==> config.mk <==
export PLATFORM = ihp-sg13g2
export DESIGN_NAME = fifo_rd_packer
export DESIGN_NICKNAME = d
export VERILOG_FILES = /design/src/rtl/fifo_rd_packer.sv
export SDC_FILE = /design/constraint.sdc
export NUM_CORES = 1
export LEC_CHECK = 0
export BUFFER_PORTS_ARGS = -buffer_cell sg13g2_buf_2
export CAP_MARGIN = 20
export CORE_MARGIN = 17
export CORE_UTILIZATION = 56
export DETAILED_ROUTE_END_ITERATION = 10
export PLACE_DENSITY_LB_ADDON = 0.08
export SLEW_MARGIN = 20
export SYNTH_ARGS = -nofsm -noshare
export SYNTH_HDL_FRONTEND = slang
export SYNTH_HIERARCHICAL = 1
export SYNTH_SLANG_ARGS = --single-unit
==> constraint.sdc <==
create_clock -name rd_clk -period 1.9 [get_ports rd_clk]
set_clock_uncertainty 0.1 [all_clocks]
set_input_delay 0.19 -clock rd_clk [delete_from_list [all_inputs] [get_ports rd_clk]]
set_output_delay 0.19 -clock rd_clk [all_outputs]
set_load 0.005 [all_outputs]
==> src/rtl/fifo_rd_packer.sv <==
// Read-side drain of the async FIFO: pops one word every 3 cycles and packs PACK words into one beat.
// Optional macro RD_PACK_TIMEOUT_EN flushes a partial beat after TIMEOUT idle cycles.

module fifo_rd_packer_lane #(
  parameter int WIDTH = 8
) (
  input  logic             i_clk,
  input  logic             i_rst,
  input  logic             i_wr,
  input  logic             i_clr,
  input  logic [WIDTH-1:0] i_d,
  output logic [WIDTH-1:0] o_q
);
  always_ff @(posedge i_clk or posedge i_rst) begin
    if (i_rst)      o_q <= '0;
    else if (i_clr) o_q <= '0;
    else if (i_wr)  o_q <= i_d;
  end
endmodule

module fifo_rd_packer #(
  parameter int WIDTH   = 8,
  parameter int PACK    = 4,
  parameter int TIMEOUT = 16
) (
  input  logic                       rd_clk,
  input  logic                       res,
  input  logic                       empty,
  input  logic [WIDTH-1:0]           rdata,
  output logic                       rd_en,
  input  logic                       flush,
  output logic [WIDTH*PACK-1:0]      out_data,
  output logic [$clog2(PACK+1)-1:0]  out_cnt,
  output logic                       out_valid,
  input  logic                       out_ready,
  output logic [15:0]                word_cnt
);
  localparam int CW = $clog2(PACK+1);

  typedef enum logic [1:0] {S_IDLE, S_POP, S_CAPT, S_SEND} state_t;

  state_t                       r_state;
  logic [CW-1:0]                r_lane;
  logic [PACK-1:0][WIDTH-1:0]   w_buf;
  logic [PACK-1:0]              w_lane_wr;
  logic                         w_clr;
  logic                         w_tmo;
  logic                         w_go_send;

  // Buffer is cleared on handshake so unfilled lanes of the next beat read as zero.
  assign w_clr = (r_state == S_SEND) && out_ready;

  genvar g;
  generate
    for (g = 0; g < PACK; g++) begin : g_lane
      assign w_lane_wr[g] = (r_state == S_CAPT) && (r_lane == CW'(g));
      fifo_rd_packer_lane #(.WIDTH(WIDTH)) u_lane (
        .i_clk (rd_clk),
        .i_rst (res),
        .i_wr  (w_lane_wr[g]),
        .i_clr (w_clr),
        .i_d   (rdata),
        .o_q   (w_buf[g])
      );
    end
  endgenerate

`ifdef RD_PACK_TIMEOUT_EN
  localparam int TW = $clog2(TIMEOUT+1);
  logic [TW-1:0] r_idle;
  assign w_tmo = (r_lane != '0) && empty && (int'(r_idle) == TIMEOUT-1);
`else
  assign w_tmo = 1'b0;
`endif

  assign w_go_send = (r_lane == CW'(PACK)) || (flush && (r_lane != '0)) || w_tmo;

  always_ff @(posedge rd_clk or posedge res) begin
    if (res) begin
      r_state   <= S_IDLE;
      r_lane    <= '0;
      rd_en     <= 1'b0;
      out_valid <= 1'b0;
      out_data  <= '0;
      out_cnt   <= '0;
      word_cnt  <= '0;
`ifdef RD_PACK_TIMEOUT_EN
      r_idle    <= '0;
`endif
    end else begin
      case (r_state)
        S_IDLE: begin
          if (w_go_send) begin
            r_state   <= S_SEND;
            out_valid <= 1'b1;
            out_data  <= w_buf;
            out_cnt   <= r_lane;
`ifdef RD_PACK_TIMEOUT_EN
            r_idle    <= '0;
`endif
          end else if (!empty) begin
            r_state <= S_POP;
            rd_en   <= 1'b1;
`ifdef RD_PACK_TIMEOUT_EN
            r_idle  <= '0;
`endif
          end
`ifdef RD_PACK_TIMEOUT_EN
          else if (r_lane != '0) begin
            r_idle <= r_idle + 1'b1;
          end
`endif
        end
        S_POP: begin
          rd_en   <= 1'b0;
          r_state <= S_CAPT;
        end
        // rdata is valid this cycle, one edge after the FIFO sampled rd_en.
        S_CAPT: begin
          r_lane   <= r_lane + 1'b1;
          word_cnt <= word_cnt + 16'd1;
          r_state  <= S_IDLE;
        end
        S_SEND: begin
          if (out_ready) begin
            out_valid <= 1'b0;
            r_lane    <= '0;
            r_state   <= S_IDLE;
          end
        end
        default: r_state <= S_IDLE;
      endcase
    end
  end
endmodule
==> results.py, run 1 <==
metrics = {
    "timing": {
        "layout_setup_ws_ns": 0.414,
        "relSlewSlack": 0.879,
        "drv_fanout": 1,
        "min_period_ns": 1.49,
        "finalSetupTns_ns": 0,
        "rsz0062_at_grt": "no",
        "setup_viol": 0,
        "finalHoldWorstSlack_ns": 0.0897,
        "period_share": 0.782,
        "max_freq_mhz": 673,
        "slew_viol_final": 0,
        "finalHoldViolations": 0,
        "worstMarginPinSlew_ns": 0.303,
    },
    "pwr": {
        "p_per_area_nw_per_um2": 750,
        "irDropWorstVdd_v": 0.00827,
        "p_leak_nw": 303,
        "power.total_mw": 6.10,
    },
    "finish": {
        "n_antenna_cell": 0,
        "nets": 444,
        "utilization": 0.666,
        "area_delta_synth_final_pct": 15.6,
        "final_cells": 435,
        "design_area_um2": 8120,
        "final_layout_size_suffix_gt1_frac": 0.216,
    },
    "route": {
        "routed_wl_mm": 11.4,
        "wirelength_metal2_mm": 6.09,
        "avgRoutedWirePerCell_um": 26.1,
        "drc": 0,
        "num_vias": 2547,
        "dr.first_iter.drc_count": 112,
        "top_layer": "Metal4",
        "drtPass1Iterations": 4,
        "postRouteAntennaNets": 0,
        "wl_metal3_mm": 5.11,
        "via_per_inst": 5.86,
        "dr_wl_metal4_um": 150,
    },
    "place": {
        "hpwl_mm": 8.39,
        "io_buffer_count": 65,
        "placed_area_um2": 7520,
        "place_ws_ns": 0.408,
        "place.gp.congestion": 0.491,
        "dpl.cell_count": 401,
    },
    "synthesis": {
        "synth.most_common_cell": "dfrbpq_1",
        "synthTopCellsByCount": "dfrbpq_1, nand2_1, a21oi_1",
        "syn_nets": 326,
        "ys_types": 27,
        "synth_seq_area_share": 0.627,
        "synth_warnings": 7,
        "synth_flop_cell": "dfrbpq_1",
        "synth_top_cell_by_area": "dfrbpq_1",
        "syn-cell-area_um2": 7030,
        "synthTopCellsByArea": "dfrbpq_1, mux2_1, a21oi_1",
        "syn-instance-count": 313,
        "synth_seq_cells": 90,
        "syn-mean-instance-area_um2": 22.5,
        "synth_top_area_frac": 0.627,
    },
    "floorplan": {
        "core_area_um2": 12200,
        "initial_core_util": 0.576,
        "dieArea_um2": 21300,
        "std_cell_rows": 29,
        "io-pin-count": 66,
        "die_w_um": 146,
        "die_h_um": 146,
        "tap_cells": 0,
    },
    "clock_network": {
        "cts_buffers": 17,
        "cts_tree": "built",
        "clk_path_buf_depth": 2,
        "root_buffer": "buf_4",
        "cts.reportedPaths.clkPinSlew_ns": 0.03,
        "cts_num_sinks": 90,
        "htreeDepth": 4,
        "clk_latency_ns": 0.33,
    },
    "setup_path": {
        "start_kind": "flip-flop",
        "crit_type": "reg2reg",
        "reg2reg_slack_ns": 0.41,
        "crit_arrival_ns": 1.60,
        "cp_max_fo": 8,
        "reg2reg_depth": 7,
        "rr_endpoint": "out_data[5]",
        "cp-end-kind": "flip-flop",
        "critPathRequiredTime_ns": 2.01,
        "critPathLaunch": "r_lane[2]",
        "worstReg2RegStart": "r_lane[2]",
    },
    "min_path": {
        "worstHoldPathType": "in2async",
    },
    "global_route": {
        "grt_pass1_vias": 2712,
        "grt_pass1_wl_mm": 18.1,
        "grt_remaining_overflow": 0,
        "grt_max_degree": 17,
        "grt_use_total": 0.0761,
        "antenna_found_initial": 0,
    },
    "run_status": {
        "status": "complete, but fails checks",
        "violations": "max-fanout violations",
    },
    "job": {
        "cap_violations": 0,
    },
}
-- how the worst max path moves through the flow --
stage | end | cells after the start
4_1_cts | out_data[5] | 7
3_3_place_gp | out_cnt[1] | 7
3_5_place_dp | out_data[5] | 7
2_1_floorplan | out_cnt[0] | 1
5_1_grt | out_data[5] | 7
6_report | out_data[5] | 7
-- per-layer routing --
layer   global-route usage  up-vias
Metal5                   0        -
Metal4                   0        0
Metal3               0.120       25
Metal2               0.193     1166
Metal1                   -     1356
-- kinds of logic after synthesis --
family,Yosys count,share of synthesized area
buffers and inverters,27,0.0625
multiplexers,36,0.0947
flip-flops,90,0.627
AND/OR/NAND/NOR,101,0.126
XOR/XNOR,16,0.0330
AO/OA/AOI/OAI,43,0.0560
-- what timing repair did --
item                      in CTS  in global routing
resized for setup              0                  0
hold endpoints to repair      34                  0
hold buffers                  11                  0
setup buffers                  0                  0
-- placed cells by master, fill, tap and decap left out, drive strengths merged --
| master | n |
|---|---|
| dlygate4sd3 | 11 |
| and2 | 2 |
| nor2 | 4 |
| mux2 | 36 |
| and3 | 1 |
| nor4 | 3 |
| or3 | 1 |
| a21oi | 36 |
| dfrbpq | 90 |
| nand2 | 41 |
| xnor2 | 14 |
| nor3 | 4 |
| o21ai | 6 |
| and4 | 2 |
| nand2b | 33 |
| nand3 | 4 |
| xor2 | 2 |
| buf | 118 |
| a21o | 1 |
| inv | 20 |
| nand4 | 4 |
| nand3b | 2 |
-- worst max-delay path, cell delays in order (launching register included) --
cell and delay [ns]:
dfrbpq_1 0.22, buf_1 0.13, inv_1 0.05, mux2_2 0.15
or3_1 0.22, buf_1 0.13, buf_1 0.19, mux2_1 0.18
-- where the power goes --
group	internal [mW]	switching, mW
Sequential	3.43	0.239
Clock	0.644	0.460
Combinational	0.768	0.560
Total	4.84	1.26
-- flip-flops by register name, indices dropped and copies added (netlist names) --
name	count
r_lane	3
out_data	32
g_lane.u_lane/o_q	32
word_cnt	16
r_state	2
rd_en	1
out_cnt	3
out_valid	1
-- final cells by class --
class | count | area [um2]
flip-flops and latches | 90 | 4410
fillers | 593 | 4080
multi-input cells | 196 | 2180
repair buffers | 112 | 1030
clock buffers | 17 | 392
inverters | 14 | 76.2
clock inverters | 6 | 32.7
Note: power is estimated with default switching activity, not from simulation.
==> inputs of run 2 (changes only) <==
CORE_UTILIZATION = 50   (was 56)
clock period = 1.3 ns   (was 1.9 ns; I/O delays follow)
==> results.py, run 2 (synthesis gave the netlist of run 1 again) <==
metrics = {
    "run_status": {
        "status": "complete, but fails checks",
        "violations": "max-fanout violations",
    },
    "floorplan": {
        "core_area_um2": 13400,
        "initial_core_util": 0.525,
        "io-pin-count": 66,
        "tap_cells": 0,
        "die_h_um": 153,
        "die_w_um": 153,
        "dieArea_um2": 23300,
        "std_cell_rows": 30,
    },
    "finish": {
        "n_fill_cell": 676,
        "top_regs": "g_lane.u_lane/o_q (32), out_data (32), word_cnt (16)",
        "area_delta_synth_final_pct": 18.2,
        "design_area_um2": 8310,
        "seq_area_um2": 4410,
        "n_antenna_cell": 0,
        "final_common_cell": "dfrbpq_1",
        "multi_input_comb_area_um2": 2190,
        "nets": 457,
        "final_cell_mix": "dfrbpq_1, buf_2, nand2_1",
        "final_layout_size_suffix_gt1_frac": 0.254,
        "final_cells": 448,
    },
    "route": {
        "avgRoutedWirePerCell_um": 25.6,
        "drtPass1Iterations": 4,
        "drc": 0,
        "num_vias": 2515,
        "postRouteAntennaNets": 0,
        "routed_wl_mm": 11.5,
        "via_per_inst": 5.61,
        "dr.first_iter.drc_count": 98,
    },
    "setup_path": {
        "cp-end-kind": "flip-flop",
        "cpPeakStageDelay_ns": 0.21,
        "crit_arrival_ns": 1.32,
        "slowest_stage": "dfrbpq_2",
        "start_kind": "flip-flop",
        "crit_type": "reg2reg",
        "path_cells": "nor2_2 > mux2_2 > or3_1 > buf_4 > buf_1 > mux2_2",
        "crit_top_cell": "mux2_2",
        "critPathRequiredTime_ns": 1.41,
        "cp_max_fo": 6,
    },
    "timing": {
        "max_freq_mhz": 831,
        "worstMarginPinSlew_ns": 0.289,
        "slew_viol_final": 0,
        "finalHoldViolations": 0,
        "finalHoldWorstSlack_ns": 0.0166,
        "setup_viol": 0,
        "drv_fanout": 1,
        "min_period_ns": 1.20,
        "period_share": 0.925,
        "relSlewSlack": 0.885,
    },
    "clock_network": {
        "cts_num_sinks": 90,
        "root_buffer": "buf_4",
        "cts.reportedPaths.clkPinSlew_ns": 0.04,
        "clk_path_buf_depth": 2,
        "htreeDepth": 4,
        "cts_tree": "built",
        "cts_buffers": 17,
        "clk_latency_ns": 0.33,
    },
    "place": {
        "placed_area_um2": 7670,
        "io_buffer_count": 65,
        "hpwl_mm": 8.57,
        "dpl.cell_count": 409,
        "place.gp.congestion": 0.492,
    },
    "global_route": {
        "antenna_found_initial": 0,
        "grt_pass1_vias": 2820,
        "grt_use_total": 0.0713,
        "grt_max_degree": 17,
        "grt_remaining_overflow": 0,
        "grt_pass1_wl_mm": 18.9,
    },
    "job": {
        "cap_violations": 0,
    },
    "pwr": {
        "irDropWorstVdd_v": 0.0153,
        "p_per_area_nw_per_um2": 1080,
        "p_leak_nw": 371,
    },
    "min_path": {
        "worstHoldPathType": "in2async",
    },
}
## run 2: per-stage QoR
step	utilization	setup TNS, ns	power (mW)	setup slack (ns)
global route	0.621	-0.0136	9.46	-0.0136
finish	0.621	0	8.97	0.0972
floorplan	-	0	6.85	0.0111
CTS	0.618	0	9.06	0.0204
global placement	0.572	0	7.35	0.104
detailed placement	0.572	0	7.40	0.0805
## run 2: per-layer routing
metal   GRT usage  vias up  routed length [um]  part of all wire
Metal5          0        -                   0                 0
Metal1          -     1386                   -                 -
Metal2      0.174     1111                6060              0.53
Metal4   0.000978        0                  85            0.0074
Metal3      0.117       18                5340              0.46
## run 2: power by group
group	internal (mW)	total, mW	switching [mW]
clock network	0.941	1.61	0.668
logic	1.20	2.03	0.832
registers	5.01	5.33	0.322
total	7.15	8.97	1.82
## run 2: final timing paths
kind / slack [ns] / startpoint / cells past startpoint / to
min in group rd_clk: 0.07 / flush / 5 / rd_en
setup / recovery: 0.1 / r_lane[0] / 6 / out_cnt[0]
hold / removal: 0.02 / res / 2 / out_data[14]
setup reg to reg: 0.1 / r_lane[0] / 6 / out_cnt[0]
hold reg to reg: 0.18 / word_cnt[15] / 1 / word_cnt[15]
max in group asynchronous: 0.63 / res / 4 / r_state[0]
## run 2: cell type report
class / count / area share
flip-flops and latches: 90 / 0.531
multi-input cells: 196 / 0.264
clock inverters: 6 / 0.00393
clock buffers: 17 / 0.0472
repair buffers: 125 / 0.145
inverters: 14 / 0.00939
## run 2: worst max-delay path: cells and delay by family, from the launching register on
| kind | cells | cell delay [ns] |
|---|---|---|
| buffers and inverters | 2 | 0.20 |
| AND/OR/NAND/NOR | 2 | 0.21 |
| multiplexers | 2 | 0.35 |
| flip-flops | 1 | 0.21 |
## run 2: repair_timing
item	in CTS	in global routing
setup buffers	0	6
gates resized for setup	0	3
hold buffers	11	0
hold endpoints to repair	34	0
setup endpoints to repair	0	6
==> inputs of run 3 (changes only) <==
CORE_UTILIZATION = 56   (was 50)
clock period = 1.2 ns   (was 1.3 ns; I/O delays follow)
==> results.py, run 3 (synthesis gave the netlist of run 1 again) <==
metrics = {
    "run_status": {
        "violations": "max-fanout violations, negative setup slack",
        "status": "complete, but fails checks",
    },
    "finish": {
        "final_cell_mix": "dfrbpq_1, buf_2, buf_1",
        "final_common_cell": "dfrbpq_1",
        "seq_area_um2": 4410,
        "design_area_um2": 8650,
        "area_delta_synth_final_pct": 23.1,
        "final_layout_size_suffix_gt1_frac": 0.262,
        "n_antenna_cell": 0,
        "n_fill_cell": 538,
        "multi_input_comb_area_um2": 2210,
        "nets": 479,
        "top_regs": "g_lane.u_lane/o_q (32), out_data (32), word_cnt (16)",
    },
    "floorplan": {
        "dieArea_um2": 21300,
        "io-pin-count": 66,
        "die_w_um": 146,
        "core_area_um2": 12200,
        "std_cell_rows": 29,
        "initial_core_util": 0.576,
        "die_h_um": 146,
        "tap_cells": 0,
    },
    "clock_network": {
        "cts_buffers": 17,
        "cts_num_sinks": 90,
        "cts.reportedPaths.clkPinSlew_ns": 0.04,
        "clk_path_buf_depth": 2,
        "clk_latency_ns": 0.34,
        "cts_tree": "built",
        "htreeDepth": 4,
        "root_buffer": "buf_4",
    },
    "global_route": {
        "grt_use_total": 0.0781,
        "grt_pass1_vias": 2747,
        "antenna_found_initial": 0,
        "grt_remaining_overflow": 0,
        "grt_pass1_wl_mm": 18.4,
        "grt_max_degree": 17,
    },
    "setup_path": {
        "cp-end-kind": "flip-flop",
        "cp_max_fo": 5,
        "crit_type": "reg2reg",
        "reg2reg_depth": 6,
        "critPathRequiredTime_ns": 1.32,
        "crit_arrival_ns": 1.33,
        "start_kind": "flip-flop",
    },
    "timing": {
        "worstMarginPinSlew_ns": 0.274,
        "setup_viol": 2,
        "finalHoldViolations": 0,
        "min_period_ns": 1.21,
        "slew_viol_final": 0,
        "relSlewSlack": 0.891,
        "rsz0062_at_grt": "yes",
        "layout_setup_ws_ns": -0.00919,
        "drv_fanout": 1,
        "max_freq_mhz": 827,
        "period_share": 1.01,
    },
    "route": {
        "postRouteAntennaNets": 0,
        "drc": 0,
        "routed_wl_mm": 12.0,
        "avgRoutedWirePerCell_um": 25.6,
        "wl_metal3_mm": 5.24,
        "dr_wl_metal4_um": 249,
        "dr.first_iter.drc_count": 114,
        "drtPass1Iterations": 4,
        "wirelength_metal2_mm": 6.55,
        "num_vias": 2677,
        "via_per_inst": 5.70,
    },
    "min_path": {
        "min_path_cells": 5,
        "worstHoldPathType": "in2reg",
    },
    "pwr": {
        "p_leak_nw": 287,
        "power.total_mw": 10.1,
        "irDropWorstVdd_v": 0.0109,
        "p_per_area_nw_per_um2": 1170,
    },
    "place": {
        "hpwl_mm": 8.55,
        "place.gp.congestion": 0.505,
        "placed_area_um2": 7800,
        "io_buffer_count": 65,
    },
    "job": {
        "cap_violations": 0,
    },
}
run 3: cell types whose count changed in the layout (fill, tap and decap cells not counted), sizes merged:
cell / before / now
dlygate4sd3: 10 / 11
buf: 132 / 153
run 3: cell type report:
cell class                      instances  area share
Sequential cell                        90       0.510
Clock buffer                           17      0.0453
Multi-Input combinational cell        196       0.255
Timing Repair Buffer                  147       0.177
Clock inverter                          6     0.00377
Inverter                               14     0.00901
run 3: path summary, 6_finish.rpt:
path	start	end	slack (ns)
min	flush	r_state[1]	0.05
max reg2reg	r_lane[0]	out_cnt[1]	-0.009
max	r_lane[0]	out_cnt[1]	-0.009
min reg2reg	word_cnt[15]	word_cnt[15]	0.18
min in group asynchronous	res	out_data[0]	0.37
max in group asynchronous	res	out_data[13]	0.29
run 3: worst max-delay path, cell delays in order, from the launching register on:
cell	delay (ns)
dfrbpq_2	0.19
nor2_2	0.06
mux2_2	0.20
or3_1	0.21
buf_8	0.11
buf_2	0.09
mux2_2	0.14
run 3: repair_timing:
action,CTS,global route
endpoints found under the setup margin,10,54
gates cloned,0,0
resized for setup,3,16
setup buffers,2,12
pin swaps,0,2
hold buffers,11,0
hold endpoints to repair,39,0
run 3: power by group:
group / internal [mW] / switching, mW / total [mW]
logic: 1.60 / 1.05 / 2.64
registers: 5.43 / 0.313 / 5.74
clock network: 1.02 / 0.734 / 1.75
run 3: per-stage QoR:
step	hold WS, ns	setup TNS (ns)	cells	setup slack (ns)	util
2_1_floorplan	0.126	-1.77	313	-0.0889	-
3_3_place_gp	0.170	-0.0242	422	-0.00999	0.639
3_5_place_dp	0.172	-0.0481	422	-0.0192	0.639
4_1_cts	0.0364	0	458	0.00729	0.691
5_1_grt	0.0331	-1.23	470	-0.0449	0.709
6_report	0.0499	-0.00994	470	-0.00919	0.709
run 3: per-layer routing:
| layer | part of all wire | track usage |
|---|---|---|
| Metal5 | 0 | 0 |
| Metal3 | 0.44 | 0.122 |
| Metal2 | 0.54 | 0.200 |
| Metal4 | 0.021 | 0 |
